`src/rtl/fetch_pack_stage_pkg.sv`:
```
// fetch_pack_stage shared types.
// Fetch/decode widths and the pack FSM state encoding.
package fetch_pack_stage_pkg;

  localparam int FETCH_WIDTH  = 4;
  localparam int DECODE_WIDTH = 2;
  localparam int INST_WIDTH   = 32;

  typedef logic [INST_WIDTH-1:0] inst_t;

  typedef enum logic [1:0] {
    IDLE  = 2'd0,
    FIRST = 2'd1,
    LAST  = 2'd2
  } pack_state_e;

endpackage

```
`src/rtl/fetch_pack_stage_mask_compact4.sv`:
```
// mask_compact4: squeezes masked-off slots out of a fetch group.
// Slot i lands at popcount(mask[i-1:0]); n is the total popcount.
module mask_compact4
  import fetch_pack_stage_pkg::*;
#(
  parameter int DATA_WIDTH = 32
) (
  input  logic [FETCH_WIDTH-1:0]                 mask,
  input  logic [FETCH_WIDTH-1:0][DATA_WIDTH-1:0] data,
  output logic [FETCH_WIDTH-1:0][DATA_WIDTH-1:0] cdata,
  output logic [2:0]                             n
);

  always_comb begin
    cdata = '0;
    n     = '0;
    for (int i = 0; i < FETCH_WIDTH; i++) begin
      if (mask[i]) begin
        cdata[n[1:0]] = data[i];
        n             = n + 3'd1;
      end
    end
  end

endmodule

```
`src/rtl/fetch_pack_stage.sv`:
```
// fetch_pack_stage: repacks masked 4-wide fetch groups
// into dense 2-lane beats for the instruction buffer.
module fetch_pack_stage
  import fetch_pack_stage_pkg::*;
#(
  parameter int DATA_WIDTH = 32,
  parameter int IN_PORT    = FETCH_WIDTH,
  parameter int OUT_PORT   = DECODE_WIDTH
) (
  input  logic                               clk,
  input  logic                               rst_n,
  input  logic                               flush_i,
  input  logic                               in_valid_i,
  output logic                               in_ready_o,
  input  logic [IN_PORT-1:0]                 in_mask_i,
  input  logic [IN_PORT-1:0][DATA_WIDTH-1:0] in_data_i,
  output logic                               out_valid_o,
  input  logic                               out_ready_i,
  output logic [1:0]                         out_num_o,
  output logic [OUT_PORT-1:0][DATA_WIDTH-1:0] out_data_o
);

  pack_state_e state_q;
  logic        phase_q;
  logic [2:0]  n_q;
  logic [IN_PORT-1:0][DATA_WIDTH-1:0] hold_q;

  logic [IN_PORT-1:0][DATA_WIDTH-1:0] cdata;
  logic [2:0] n;
  logic       xfer;
  logic       load;

  mask_compact4 #(
    .DATA_WIDTH(DATA_WIDTH)
  ) u_compact (
    .mask  (in_mask_i),
    .data  (in_data_i),
    .cdata (cdata),
    .n     (n)
  );

  assign xfer = out_valid_o & out_ready_i;

  assign in_ready_o = (state_q == IDLE) |
                      ((state_q == LAST) & out_ready_i);

  // In LAST, accepting implies out_ready_i, so the current
  // beat always leaves on the same edge a new group loads.
  assign load = in_valid_i & in_ready_o & ~flush_i &
                (n != 3'd0);

  assign out_data_o[0] = phase_q ? hold_q[2] : hold_q[0];
  assign out_data_o[1] = phase_q ? hold_q[3] : hold_q[1];

  always_ff @(posedge clk or negedge rst_n) begin
    if (!rst_n) begin
      state_q     <= IDLE;
      phase_q     <= 1'b0;
      n_q         <= '0;
      hold_q      <= '0;
      out_valid_o <= 1'b0;
      out_num_o   <= '0;
    end else if (flush_i) begin
      state_q     <= IDLE;
      phase_q     <= 1'b0;
      out_valid_o <= 1'b0;
      out_num_o   <= '0;
    end else if (load) begin
      hold_q      <= cdata;
      n_q         <= n;
      phase_q     <= 1'b0;
      out_valid_o <= 1'b1;
      if (n > 3'd2) begin
        state_q   <= FIRST;
        out_num_o <= 2'd2;
      end else begin
        state_q   <= LAST;
        out_num_o <= n[1:0];
      end
    end else begin
      unique case (state_q)
        IDLE: ;
        FIRST: begin
          if (xfer) begin
            state_q   <= LAST;
            phase_q   <= 1'b1;
            out_num_o <= 2'(n_q - 3'd2);
          end
        end
        LAST: begin
          if (xfer) begin
            state_q     <= IDLE;
            phase_q     <= 1'b0;
            out_valid_o <= 1'b0;
            out_num_o   <= '0;
          end
        end
        default: begin
          state_q     <= IDLE;
          out_valid_o <= 1'b0;
          out_num_o   <= '0;
        end
      endcase
    end
  end

endmodule

```
`config.mk`:
```
export PLATFORM = ihp-sg13g2
export DESIGN_NAME = fetch_pack_stage
export DESIGN_NICKNAME = d
export VERILOG_FILES = /design/src/rtl/fetch_pack_stage_pkg.sv /design/src/rtl/fetch_pack_stage_mask_compact4.sv /design/src/rtl/fetch_pack_stage.sv
export SDC_FILE = /design/constraint.sdc
export NUM_CORES = 1
export LEC_CHECK = 0
export BUFFER_PORTS_ARGS = -buffer_cell sg13g2_buf_2
export CORE_MARGIN = 18
export CORE_UTILIZATION = 45
export CTS_CLUSTER_DIAMETER = 120
export DETAILED_ROUTE_END_ITERATION = 10
export GPL_ROUTABILITY_DRIVEN = 0
export PLACE_DENSITY = 0.67
export SYNTH_ARGS = -nofsm -noshare
export SYNTH_HDL_FRONTEND = slang
export SYNTH_SLANG_ARGS = --single-unit
```
`constraint.sdc`:
```
create_clock -name clk -period 3.4 [get_ports clk]
set_input_delay 0 -clock clk [delete_from_list [all_inputs] [get_ports clk]]
set_output_delay 0 -clock clk [all_outputs]
set_load 0.01 [all_outputs]
```
==> reports/qor.txt, run 1 <==
FF-to-FF Start: state_q[1]
HPWL after DPL: 32.4 mm
Final Hold Fails: 0
Slew Limit Fails: 0
Mux cell area share after synthesis: 10.4%
Critical path class: input port to flip-flop
Worst rel slew slack: 82.1%
Global-route wire length before repair: 66.1 mm
Die H: 229 um
Skew-Pair Late Insertion Delay: 0.37 ns
Vias in the first global route: 9,758
Sequential share of the synthesized area: 39.8%
Dominant cells by area after synthesis: dfrbpq_1 40%, mux2_1 10%, o21ai_1 7.6%
Final-report setup violation count: 0
Switching Share: 21.2%
Worst min path class: input port to flip-flop
Sink Count: 136
Area delta synth->final: 33.3%
Post-route ant nets: 0
Critical Path End Type: flip-flop
GR Util All Layers: 10.8%
Taps Inserted: 0
Max VDD drop: 3.32 mV
Internal power: 4.47 mW
Fill count: 1,885
TritonCTS clock tree: built
Worst path cell trace: buf_2 -> buf_1 -> buf_1 -> buf_1 -> buf_1 -> buf_1 -> buf_1 -> buf_1 -> buf_1 -> buf_1 -> nor2_1 -> a21oi_1 -> o21ai_1 -> dlygate4sd3_1 -> mux2_1
Area share of xor/xnor cells in the synthesized design: 0.174%
CP Launch Type: input port
Most common cell in the synthesized netlist: o21ai_1
Clock Tree Buf Depth: 3
Routed WL per cell: 28.0 um
Fraction of the mapped netlist area in simple logic gates: 17.7%
Setup_tns: 0 ns
H-tree depth: 5
Sequential share of power: 46.2%
Post-synth top area share: 39.8%
Switching power: 1.20 mW
Fin util: 61.3%
Warnings from Yosys: 1
Main combinational cell family by area after synthesis: compound AO/OA/AOI/OAI gates
Max cap viols: 0
Cts bufs inserted: 49
Worst Hold Launch: in_data_i[43]
Crit path max-delay cell type: dlygate4sd3_1
Worst Max-Slew Pin Slew: 0.448 ns
Area leader, netlist: dfrbpq_1
Clk slew on worst S/H paths: 0.02 ns
GRT overflow: 0
Mean Syn Cell Area: 15.8 um^2
Std cell rows: 50
WHS Path Cells: 4
Clock share of power: 35.4%
Unique masters post-synth: 32
Top FF cell, synth: dfrbpq_1
Drt via density: 6.34
CP top delay family: buffers and inverters
Worst r2r path cells: 7
CTS root buf: buf_8
Post-route DRC violation count: 0
Compound-Gate Fraction of Synth Area: 22.2%
Hold Path Sink: hold_q[11]
Synth Register Bits: 136
First-pass iteration count of the detailed router: 5
Chip Width: 229 um
Post-layout minimum cycle time: 1.96 ns
Final net count: 1,662
Leading cell types by count after synthesis: 140 x o21ai_1, 136 x dfrbpq_1, 135 x nand2_1, 102 x nor2_1, 96 x mux2_1
CP most frequent cell: buf_1
Initial Util: 46.0%
CP max FO: 8
Worst R2R Setup Slack: 1.61 ns
Pin count of the biggest net entering global routing: 17
PwrDens: 254 mW/mm^2
Syn nets: 1,193
Post-Syn Area: 0.0167 mm^2
Status: finished with violations
Worst path arrival time: 2.21 ns
Port Buf Inserts: 204
Leak pwr: 1060 nW
Die area: 0.0524 mm^2
Ant. Diodes: 0
Worst-case clock skew: 0.00620 ns
Initial antenna violation count: 0
Num ports: 205
Max incr delay on CP: 0.38 ns
Vias: 9,707
Worst Path Required: 3.65 ns
Final wirelength: 42.8 mm
Failing checks: max-fanout violations
Fmax: 0.510 GHz
CP Buf/Inv Count: 11
Critical R2R Capture: hold_q[18]
Combinational Power Share: 18.4%
Fraction of layout cells with a size suffix above 1: 19.3%
RSZ-0062 raised after global routing: false
Mapped Cells: 1,056
Crit share post-route: 57.7%
Max-fanout violation count: 1
Core area: 0.0364 mm^2
DRT iter0 DRCs: 705
-- placed cells by master (no fill, tap or decap), types with 30 or more instances in the layout --
cell,synthesis,final
nand3_1,35,35
nand2_1,135,135
dfrbpq_1,136,136
a22oi_1,66,66
nor3_1,34,34
nor2_1,102,102
buf_1,67,168
buf_8,20,33
a221oi_1,35,35
and2_1,35,35
a21o_1,35,35
buf_2,8,205
a21oi_1,37,37
dlygate4sd3_1,0,156
mux2_1,96,96
a21oi_2,30,30
o21ai_1,140,140
-- final cells by class --
type                    instances  area (um^2)  share of cell area [%]
inverters                       4         23.6                   0.106
multi-input cells             805         8450                    37.9
clock inverters                 8         43.5                   0.195
clock buffers                  49         1500                    6.74
flip-flops and latches        136         6660                    29.9
repair buffers                529         5630                    25.2
-- flip-flops by register name, summed over array words and instances, names as in the netlist --
| name | count |
|---|---|
| state_q | 2 |
| n_q | 2 |
| out_valid_o | 1 |
| out_num_o | 2 |
| hold_q | 128 |
| phase_q | 1 |
-- metal layers --
metal / track usage [%] / vias up / routed length (um)
Metal1: - / 4838 / -
Metal2: 27.1 / 4495 / 21900
Metal3: 16.6 / 368 / 18300
Metal4: 0.602 / 6 / 2510
Metal5: 0 / - / 40
-- how the worst max path moves through the flow --
stage | endpoint | cells after the start | startpoint
2_1_floorplan | hold_q[0] | 7 | state_q[0]
3_3_place_gp | hold_q[27] | 13 | in_mask_i[1]
3_5_place_dp | hold_q[18] | 14 | in_mask_i[1]
4_1_cts | hold_q[18] | 15 | in_mask_i[1]
5_1_grt | hold_q[19] | 15 | in_mask_i[1]
6_report | hold_q[18] | 15 | in_mask_i[1]
-- per-stage QoR --
step	instance area (um^2)	power [mW]	hold slack (ns)	instances	setup slack, ns
finish	22300	5.67	0.00883	1531	1.44
global route	22300	5.88	0.0240	1531	1.32
CTS	22300	5.68	0.000202	1531	1.51
detailed placement	18200	3.53	0.186	1318	1.50
global placement	18200	3.52	0.188	1318	1.56
floorplan	16700	3.20	0.0970	1056	2.21
-- worst reg2reg max path, delay by kind of cell (launching register included) --
kind                   cells  stage delay (ns)
AND/OR/NAND/NOR            3             0.64
buffers and inverters      3             0.63
flip-flops                 1             0.20
multiplexers               1             0.19
-- cell families after synthesis --
kind of cell	after synthesis
xor gates and xnor gates	2
buffers and inverters	115
and+or+nand+nor	364
AOI/OAI and AO/OA	343
DFF	136
muxes	96
-- repair_timing --
item,4_1_cts,5_1_grt
hold endpoints to repair,124,0
setup buffers,0,0
hold buffers,156,0
resized for setup,0,0
-- power by group through the flow --
stage / sequential (mW) / combinational [mW] / clock [mW]
after floorplan: 2.61 / 0.593 / 0
after global placement: 2.63 / 0.885 / 0
after detailed placement: 2.64 / 0.894 / 0
after CTS: 2.62 / 1.04 / 2.02
after global routing: 2.64 / 1.14 / 2.10
final: 2.62 / 1.04 / 2.01
Note: power is estimated with default switching activity, not from simulation.
==> run 2, diff against run 1 <==
--- a/config.mk
+++ b/config.mk
@@ -5,13 +5,14 @@
 export SDC_FILE = /design/constraint.sdc
 export NUM_CORES = 1
 export LEC_CHECK = 0
+export ABC_AREA = 1
 export BUFFER_PORTS_ARGS = -buffer_cell sg13g2_buf_2
 export CORE_MARGIN = 18
 export CORE_UTILIZATION = 45
 export CTS_CLUSTER_DIAMETER = 120
 export DETAILED_ROUTE_END_ITERATION = 10
 export GPL_ROUTABILITY_DRIVEN = 0
-export PLACE_DENSITY = 0.67
+export PLACE_DENSITY = 0.69
 export SYNTH_ARGS = -nofsm -noshare
 export SYNTH_HDL_FRONTEND = slang
 export SYNTH_SLANG_ARGS = --single-unit
==> constraint.sdc (replaced) <==
create_clock -name clk -period 2 [get_ports clk]
set_input_delay 0 -clock clk [delete_from_list [all_inputs] [get_ports clk]]
set_output_delay 0 -clock clk [all_outputs]
set_load 0.01 [all_outputs]
==> run 2 against run 1 <==
Compared with the run above: flip-flop and latch count unchanged; the run still ends with max-fanout violations unresolved; worst hold slack improved by 0.0077 ns; largest power group unchanged; area after synthesis decreased by 11%; global-route usage increased by 1.3 points; first-iteration DRC count decreased by 6.0%.
==> reports/qor.txt, run 2 <==
Routed WL per cell: 27.2 um (was 28.0 um)
Cts bufs inserted: 49 (unchanged)
Status: finished with violations (unchanged)
Cell Area, Placed: 0.0170 mm^2 (was 0.0182 mm^2)
Dpl ws: 0.459 ns (was 1.50 ns)
Clock Tree Buf Depth: 3 (unchanged)
Critical path class: flip-flop to flip-flop (was input port to flip-flop)
Crit path max-delay cell type: dlygate4sd3_1 (unchanged)
Sink Count: 136 (unchanged)
Core area: 0.0323 mm^2 (was 0.0364 mm^2)
Global-route wire length before repair: 67.0 mm (was 66.1 mm)
Worst Setup SP: state_q[1] (was in_mask_i[1])
Die H: 218 um (was 229 um)
Most common cell after layout, fill and taps aside: nand2_1 (was buf_2)
Final Cell Area: 0.0212 mm^2 (was 0.0223 mm^2)
Worst path cell trace: nand2_1 -> nand2_1 -> nor2_1 -> nand2_2 -> buf_1 -> buf_1 -> buf_1 -> a221oi_1 -> dlygate4sd3_1 -> a22oi_1 (was buf_2 -> buf_1 -> buf_1 -> buf_1 -> buf_1 -> buf_1 -> buf_1 -> buf_1 -> buf_1 -> buf_1 -> nor2_1 -> a21oi_1 -> o21ai_1 -> dlygate4sd3_1 -> mux2_1)
Final Hold Fails: 0 (unchanged)
Mean Syn Cell Area: 13.4 um^2 (was 15.8 um^2)
Vias in the first global route: 9,680 (was 9,758)
H-tree depth: 5 (unchanged)
Post-route DRC violation count: 0 (unchanged)
Num ports: 205 (unchanged)
Chip Width: 218 um (was 229 um)
Post-layout minimum cycle time: 1.81 ns
Worst Max-Slew Pin Slew: 0.347 ns (was 0.448 ns)
Std cell rows: 47 (was 50)
Failing checks: max-fanout violations (unchanged)
Initial antenna violation count: 0 (unchanged)
Most common cell in the synthesized netlist: nand2_1 (was o21ai_1)
Largest reg by FF count: hold_q (unchanged)
Syn nets: 1,252 (was 1,193)
Fraction of layout cells with a size suffix above 1: 16.4% (was 19.3%)
Leading cell types by count after synthesis: 301 x nand2_1, 148 x inv_1, 136 x dfrbpq_1, 133 x o21ai_1, 100 x nand3_1 (was 140 x o21ai_1, 136 x dfrbpq_1, 135 x nand2_1, 102 x nor2_1, 96 x mux2_1)
Dominant cells by area after synthesis: dfrbpq_1 45%, nand2_1 15%, o21ai_1 8.1% (was dfrbpq_1 40%, mux2_1 10%, o21ai_1 7.6%)
Mapped Cells: 1,115 (was 1,056)
Crit path capture: hold_q[53] (was hold_q[18])
Ant. Diodes: 0 (unchanged)
Top FF cell, synth: dfrbpq_1 (unchanged)
Area delta synth->final: 41.9% (was 33.3%)
Critical Path End Type: flip-flop (unchanged)
Fill count: 1,641 (was 1,885)
DRT iter0 DRCs: 663 (was 705)
Clk slew on worst S/H paths: 0.03 ns (was 0.02 ns)
Final wirelength: 43.7 mm (was 42.8 mm)
Initial Util: 46.3% (was 46.0%)
Worst Path Required: 2.25 ns (was 3.65 ns)
Setup_tns: 0 ns (unchanged)
Synth Register Bits: 136 (unchanged)
Crit share post-route: 90.7%
PwrDens: 456 mW/mm^2 (was 254 mW/mm^2)
Unique masters post-synth: 25 (was 32)
CP max FO: 8 (unchanged)
Die area: 0.0476 mm^2 (was 0.0524 mm^2)
Worst r2r path cells: 10 (was 7)
GRT overflow: 0 (unchanged)
Most frequent cells in the layout: 300 x nand2_1, 207 x buf_2, 165 x dlygate4sd3_1, 157 x buf_1, 156 x inv_1 (was 205 x buf_2, 168 x buf_1, 156 x dlygate4sd3_1, 140 x o21ai_1, 136 x dfrbpq_1)
Slew Limit Fails: 0 (unchanged)
Worst R2R Setup Slack: 0.19 ns (was 1.61 ns)
Post-route ant nets: 0 (unchanged)
Post-Syn Area: 0.0150 mm^2 (was 0.0167 mm^2)
Drt via density: 6.05 (was 6.34)
Port Buf Inserts: 204 (unchanged)
CTS root buf: buf_8 (unchanged)
Placed Cells: 1,384 (was 1,318)
Max incr delay on CP: 0.43 ns (was 0.38 ns)
Leak pwr: 859 nW (was 1060 nW)
Warnings from Yosys: 1 (unchanged)
Pin count of the biggest net entering global routing: 17 (unchanged)
Worst rel slew slack: 86.2% (was 82.1%)
CP most frequent cell: buf_1 (unchanged)
CP Launch Type: flip-flop (was input port)
FF-to-FF Start: state_q[1] (unchanged)
Worst-case clock skew: 0.00649 ns (was 0.00620 ns)
Critical R2R Capture: hold_q[53] (was hold_q[18])
Taps Inserted: 0 (unchanged)
Worst min path class: input port to asynchronous set/reset pin (was input port to flip-flop)
Skew-Pair Late Insertion Delay: 0.38 ns (was 0.37 ns)
TritonCTS clock tree: built (unchanged)
Max-fanout violation count: 1 (unchanged)
RSZ-0062 raised after global routing: false (unchanged)
Layout Cells excl Fill: 1,606 (was 1,531)
Max reg flops: 128 (unchanged)
Max cap viols: 0 (unchanged)
Final Worst Setup Slack: 0.186 ns (was 1.44 ns)
Final-report setup violation count: 0 (unchanged)
Fmax: 0.551 GHz
Worst path arrival time: 2.06 ns (was 2.21 ns)
Sequential share of the synthesized area: 44.6% (was 39.8%)
Area leader, netlist: dfrbpq_1 (unchanged)
Final net count: 1,737 (was 1,662)
Post-synth top area share: 44.6% (was 39.8%)
Max VDD drop: 18.8 mV (was 3.32 mV)
Fin util: 65.6% (was 61.3%)
GR Util All Layers: 12.1% (was 10.8%)
First-pass iteration count of the detailed router: 5 (unchanged)
Vias: 9,710 (was 9,707)
HPWL after DPL: 31.4 mm (was 32.4 mm)
run 2: report_power, final:
part | switching, mW | internal (mW)
Combinational | 0.963 | 0.869
Clock | 1.05 | 2.38
Sequential | 0.112 | 4.30
run 2: critical path, delay by kind of cell (launching register included):
| family | cells | cell delay, ns |
|---|---|---|
| flip-flops | 1 | 0.20 |
| buffers and inverters | 4 | 0.93 |
| AND/OR/NAND/NOR | 4 | 0.37 |
| AO/OA/AOI/OAI | 2 | 0.18 |
run 2: metrics by stage:
stage                     hold WS (ns)  power, mW
after floorplan                 0.0970       5.24
after global placement           0.205       5.89
after detailed placement         0.207       5.91
after CTS                      0.00507       9.64
after global routing            0.0325       10.0
final                           0.0165       9.67
run 2: kinds of logic after synthesis:
kind of cell,after synthesis,share of synthesized area (%)
AOI/OAI and AO/OA,281,18.9
xor gates and xnor gates,2,0.194
buffers and inverters,244,12.2
DFF,136,44.6
muxes,1,0.121
and+or+nand+nor,451,24.1
run 2: how the worst min path moves through the flow:
stage,from,end,slack [ns],depth (start not counted)
2_1_floorplan,rst_n,hold_q[0],0.1,0
3_3_place_gp,in_data_i[114],hold_q[82],0.21,3
3_5_place_dp,in_data_i[102],hold_q[70],0.21,3
4_1_cts,in_data_i[71],hold_q[39],0.005,5
5_1_grt,rst_n,n_q[1],0.03,2
6_report,rst_n,n_q[1],0.02,2
run 2: per-layer routing:
layer	global-route usage [%]	routed length [um]	vias to the layer above
Metal3	19.0	19400	428
Metal5	0.0436	45	-
Metal1	-	-	4816
Metal2	29.5	21500	4462
Metal4	0.942	2750	4
run 2: timing repair:
item | CTS | global route
gates resized for setup | 0 | 1
endpoints found under the setup margin | 0 | 2
hold buffers | 165 | 0
setup buffers | 0 | 0
hold endpoints to repair | 134 | 0
run 2: final cells by class:
type	instances	area [um^2]	area share, %
Clock buffer	49	1500	7.09
Clock inverter	8	43.5	0.205
Inverter	149	816	3.85
Multi-Input combinational cell	735	6480	30.5
Sequential cell	136	6660	31.4
Timing Repair Buffer	529	5710	26.9
==> run 3, diff against run 2 <==
--- a/config.mk
+++ b/config.mk
@@ -12,7 +12,9 @@
 export CTS_CLUSTER_DIAMETER = 120
 export DETAILED_ROUTE_END_ITERATION = 10
 export GPL_ROUTABILITY_DRIVEN = 0
+export GPL_TIMING_DRIVEN = 0
 export PLACE_DENSITY = 0.69
+export RECOVER_POWER = 25
 export SYNTH_ARGS = -nofsm -noshare
 export SYNTH_HDL_FRONTEND = slang
 export SYNTH_SLANG_ARGS = --single-unit
==> run 3 against run 2 <==
Compared with the run above: the flow still finishes with violations (max-fanout violations); register-to-register slack got worse by 0.07 ns; die area did not move; global-route usage rose by 2.4 points; flip-flop and latch count did not move; clock power barely moved; combinational power rose by 6%; design area rose by 2.7%; cell count rose by 2.6%; critical endpoint is now hold_q[63].
==> reports/qor.txt, run 3 (same netlist as run 2, synthesis figures left out) <==
Hold Path Sink: hold_q[53]
Failing checks: max-fanout violations (unchanged)
Vias in the first global route: 10.2k (was 9,680)
Post-layout minimum cycle time: 1.93 ns (was 1.81 ns)
Ant. Diodes: 0 (unchanged)
Final-report setup violation count: 0 (unchanged)
Critical R2R Capture: hold_q[71] (was hold_q[53])
GRT overflow: 0 (unchanged)
CP Launch Type: input port (was flip-flop)
TritonCTS clock tree: built (unchanged)
Total power: 9.80 mW (was 9.67 mW)
WHS Path Cells: 5
Most common cell after layout, fill and taps aside: nand2_1 (unchanged)
Max cap viols: 0 (unchanged)
RSZ-0062 raised after global routing: false (unchanged)
Worst rel slew slack: 86.2% (about the same)
Initial antenna violation count: 0 (unchanged)
Global-route wire length before repair: 77.9 mm (was 67.0 mm)
DRT iter0 DRCs: 896 (was 663)
Max incr delay on CP: 0.42 ns (was 0.43 ns)
Worst Hold Launch: in_data_i[85]
Die area: 0.0476 mm^2 (unchanged)
Most frequent cells in the layout: 301 x nand2_1, 219 x buf_2, 166 x buf_1, 161 x dlygate4sd3_1, 156 x inv_1 (was 300 x nand2_1, 207 x buf_2, 165 x dlygate4sd3_1, 157 x buf_1, 156 x inv_1)
Post-route DRC violation count: 0 (unchanged)
Sink Count: 136 (unchanged)
Largest reg by FF count: hold_q (unchanged)
Routed WL per cell: 32.0 um (was 27.2 um)
CTS root buf: buf_8 (unchanged)
Post-CTS Setup Inserts: 0 (unchanged)
Num ports: 205 (unchanged)
Vias: 10.5k (was 9,710)
GR Util All Layers: 14.5% (was 12.1%)
Max-fanout violation count: 1 (unchanged)
Worst R2R Setup Slack: 0.12 ns (was 0.19 ns)
Placed Cells: 1,429 (was 1,384)
Worst Path Required: 2.25 ns (about the same)
Layout Cells excl Fill: 1,647 (was 1,606)
FF-to-FF Start: state_q[1] (unchanged)
Status: finished with violations (unchanged)
CP top delay family: buffers and inverters (unchanged)
Worst path cell trace: buf_2 -> buf_8 -> buf_1 -> nand2_2 -> inv_1 -> buf_2 -> buf_1 -> buf_1 -> buf_2 -> a22oi_1 -> dlygate4sd3_1 -> a22oi_1 -> dlygate4sd3_1 (was nand2_1 -> nand2_1 -> nor2_1 -> nand2_2 -> buf_1 -> buf_1 -> buf_1 -> a221oi_1 -> dlygate4sd3_1 -> a22oi_1)
Final net count: 1,778 (was 1,737)
Fmax: 0.519 GHz (was 0.551 GHz)
Initial Util: 46.3% (unchanged)
PwrDens: 450 mW/mm^2 (was 456 mW/mm^2)
Crit share post-route: 96.4% (was 90.7%)
Clock Tree Buf Depth: 3 (unchanged)
Port Buf Inserts: 201 (was 204)
Area delta synth->final: 45.7% (was 41.9%)
Worst min path class: input port to flip-flop (was input port to asynchronous set/reset pin)
Slew Limit Fails: 0 (unchanged)
Std cell rows: 47 (unchanged)
Max reg flops: 128 (unchanged)
Taps Inserted: 0 (unchanged)
HPWL after DPL: 39.7 mm (was 31.4 mm)
Worst-case clock skew: 0.00660 ns (was 0.00649 ns)
Cts bufs inserted: 49 (unchanged)
CP max FO: 8 (unchanged)
H-tree depth: 5 (unchanged)
Max VDD drop: 17.8 mV (was 18.8 mV)
Fraction of layout cells with a size suffix above 1: 18.1% (was 16.4%)
Clk slew on worst S/H paths: 0.03 ns (about the same)
Die H: 218 um (unchanged)
Drt via density: 6.36 (was 6.05)
Leak pwr: 835 nW (was 859 nW)
Final Hold Fails: 0 (unchanged)
Skew-Pair Late Insertion Delay: 0.37 ns (was 0.38 ns)
Worst r2r path cells: 11 (was 10)
Critical path class: input port to flip-flop (was flip-flop to flip-flop)
Core area: 0.0323 mm^2 (unchanged)
Chip Width: 218 um (unchanged)
Worst Max-Slew Pin Slew: 0.347 ns (about the same)
First-pass iteration count of the detailed router: 5 (unchanged)
Critical Path End Type: flip-flop (unchanged)
CP Buf/Inv Count: 10 (was 4)
Final wirelength: 52.7 mm (was 43.7 mm)
Crit path max-delay cell type: dlygate4sd3_1 (unchanged)
Pin count of the biggest net entering global routing: 17 (unchanged)
Worst path arrival time: 2.18 ns (was 2.06 ns)
Post-route ant nets: 0 (unchanged)
Fill count: 1,624 (was 1,641)
run 3: cell types whose count changed in the layout (fill, tap and decap cells not counted):
cell,change
buf_4,+12
buf_2,+12
nand2_2,-1
nand2_1,+1
buf_8,+12
buf_1,+9
dlygate4sd3_1,-4
run 3: stage by stage:
stage	hold slack (ns)	setup slack, ns	setup TNS, ns	area [um^2]	utilization [%]
6_report	0.0293	0.0721	0	21800	67.4
5_1_grt	0.00697	0.0238	0	21800	67.4
2_1_floorplan	0.0970	1.04	0	15000	-
4_1_cts	0.00175	0.0524	0	21800	67.4
3_3_place_gp	0.203	-0.0299	-1.36	16800	51.9
3_5_place_dp	0.210	-0.190	-11.49	17600	54.4
run 3: layout make-up:
type                            instances  area, um^2  area share (%)
Timing Repair Buffer                  475        5280            24.2
Clock inverter                          8        43.5           0.200
Clock buffer                           49        1500            6.91
Sequential cell                       136        6660            30.6
Inverter                              149         816            3.75
Multi-Input combinational cell        735        6470            29.7
Buffer                                 95        1000            4.59
run 3: power by group:
| part | total, mW | internal (mW) | switching (mW) |
|---|---|---|---|
| clock | 3.45 | 2.38 | 1.06 |
| sequential | 4.41 | 4.30 | 0.111 |
| combinational | 1.94 | 0.888 | 1.05 |
run 3: worst min-delay path, cell delays in order:
cell and delay, ns:
buf_2 0.06, nand2_1 0.03, inv_1 0.05, a221oi_1 0.14
a22oi_1 0.08
run 3: per-layer routing:
metal / routed length [um] / track usage [%] / vias to the layer above
Metal1: - / - / 4910
Metal2: 24300 / 35.4 / 4924
Metal3: 23600 / 22.9 / 620
Metal4: 4620 / 1.01 / 16
Metal5: 97 / 0 / -
run 3: worst max-delay path by stage:
stage,from,end,slack (ns),cells after the start
3_5_place_dp,in_mask_i[2],hold_q[88],-0.19,13
6_report,in_mask_i[0],hold_q[63],0.07,13
5_1_grt,state_q[1],hold_q[63],0.02,11
4_1_cts,state_q[1],hold_q[63],0.05,11
3_3_place_gp,rst_n,hold_q[15],-0.03,1
2_1_floorplan,state_q[1],hold_q[33],1.04,8
run 3: repair_timing:
| action | CTS | global route |
|---|---|---|
| gates resized for setup | 0 | 4 |
| hold endpoints to repair | 134 | 0 |
| hold buffers | 161 | 0 |
| setup endpoints to repair | 0 | 48 |
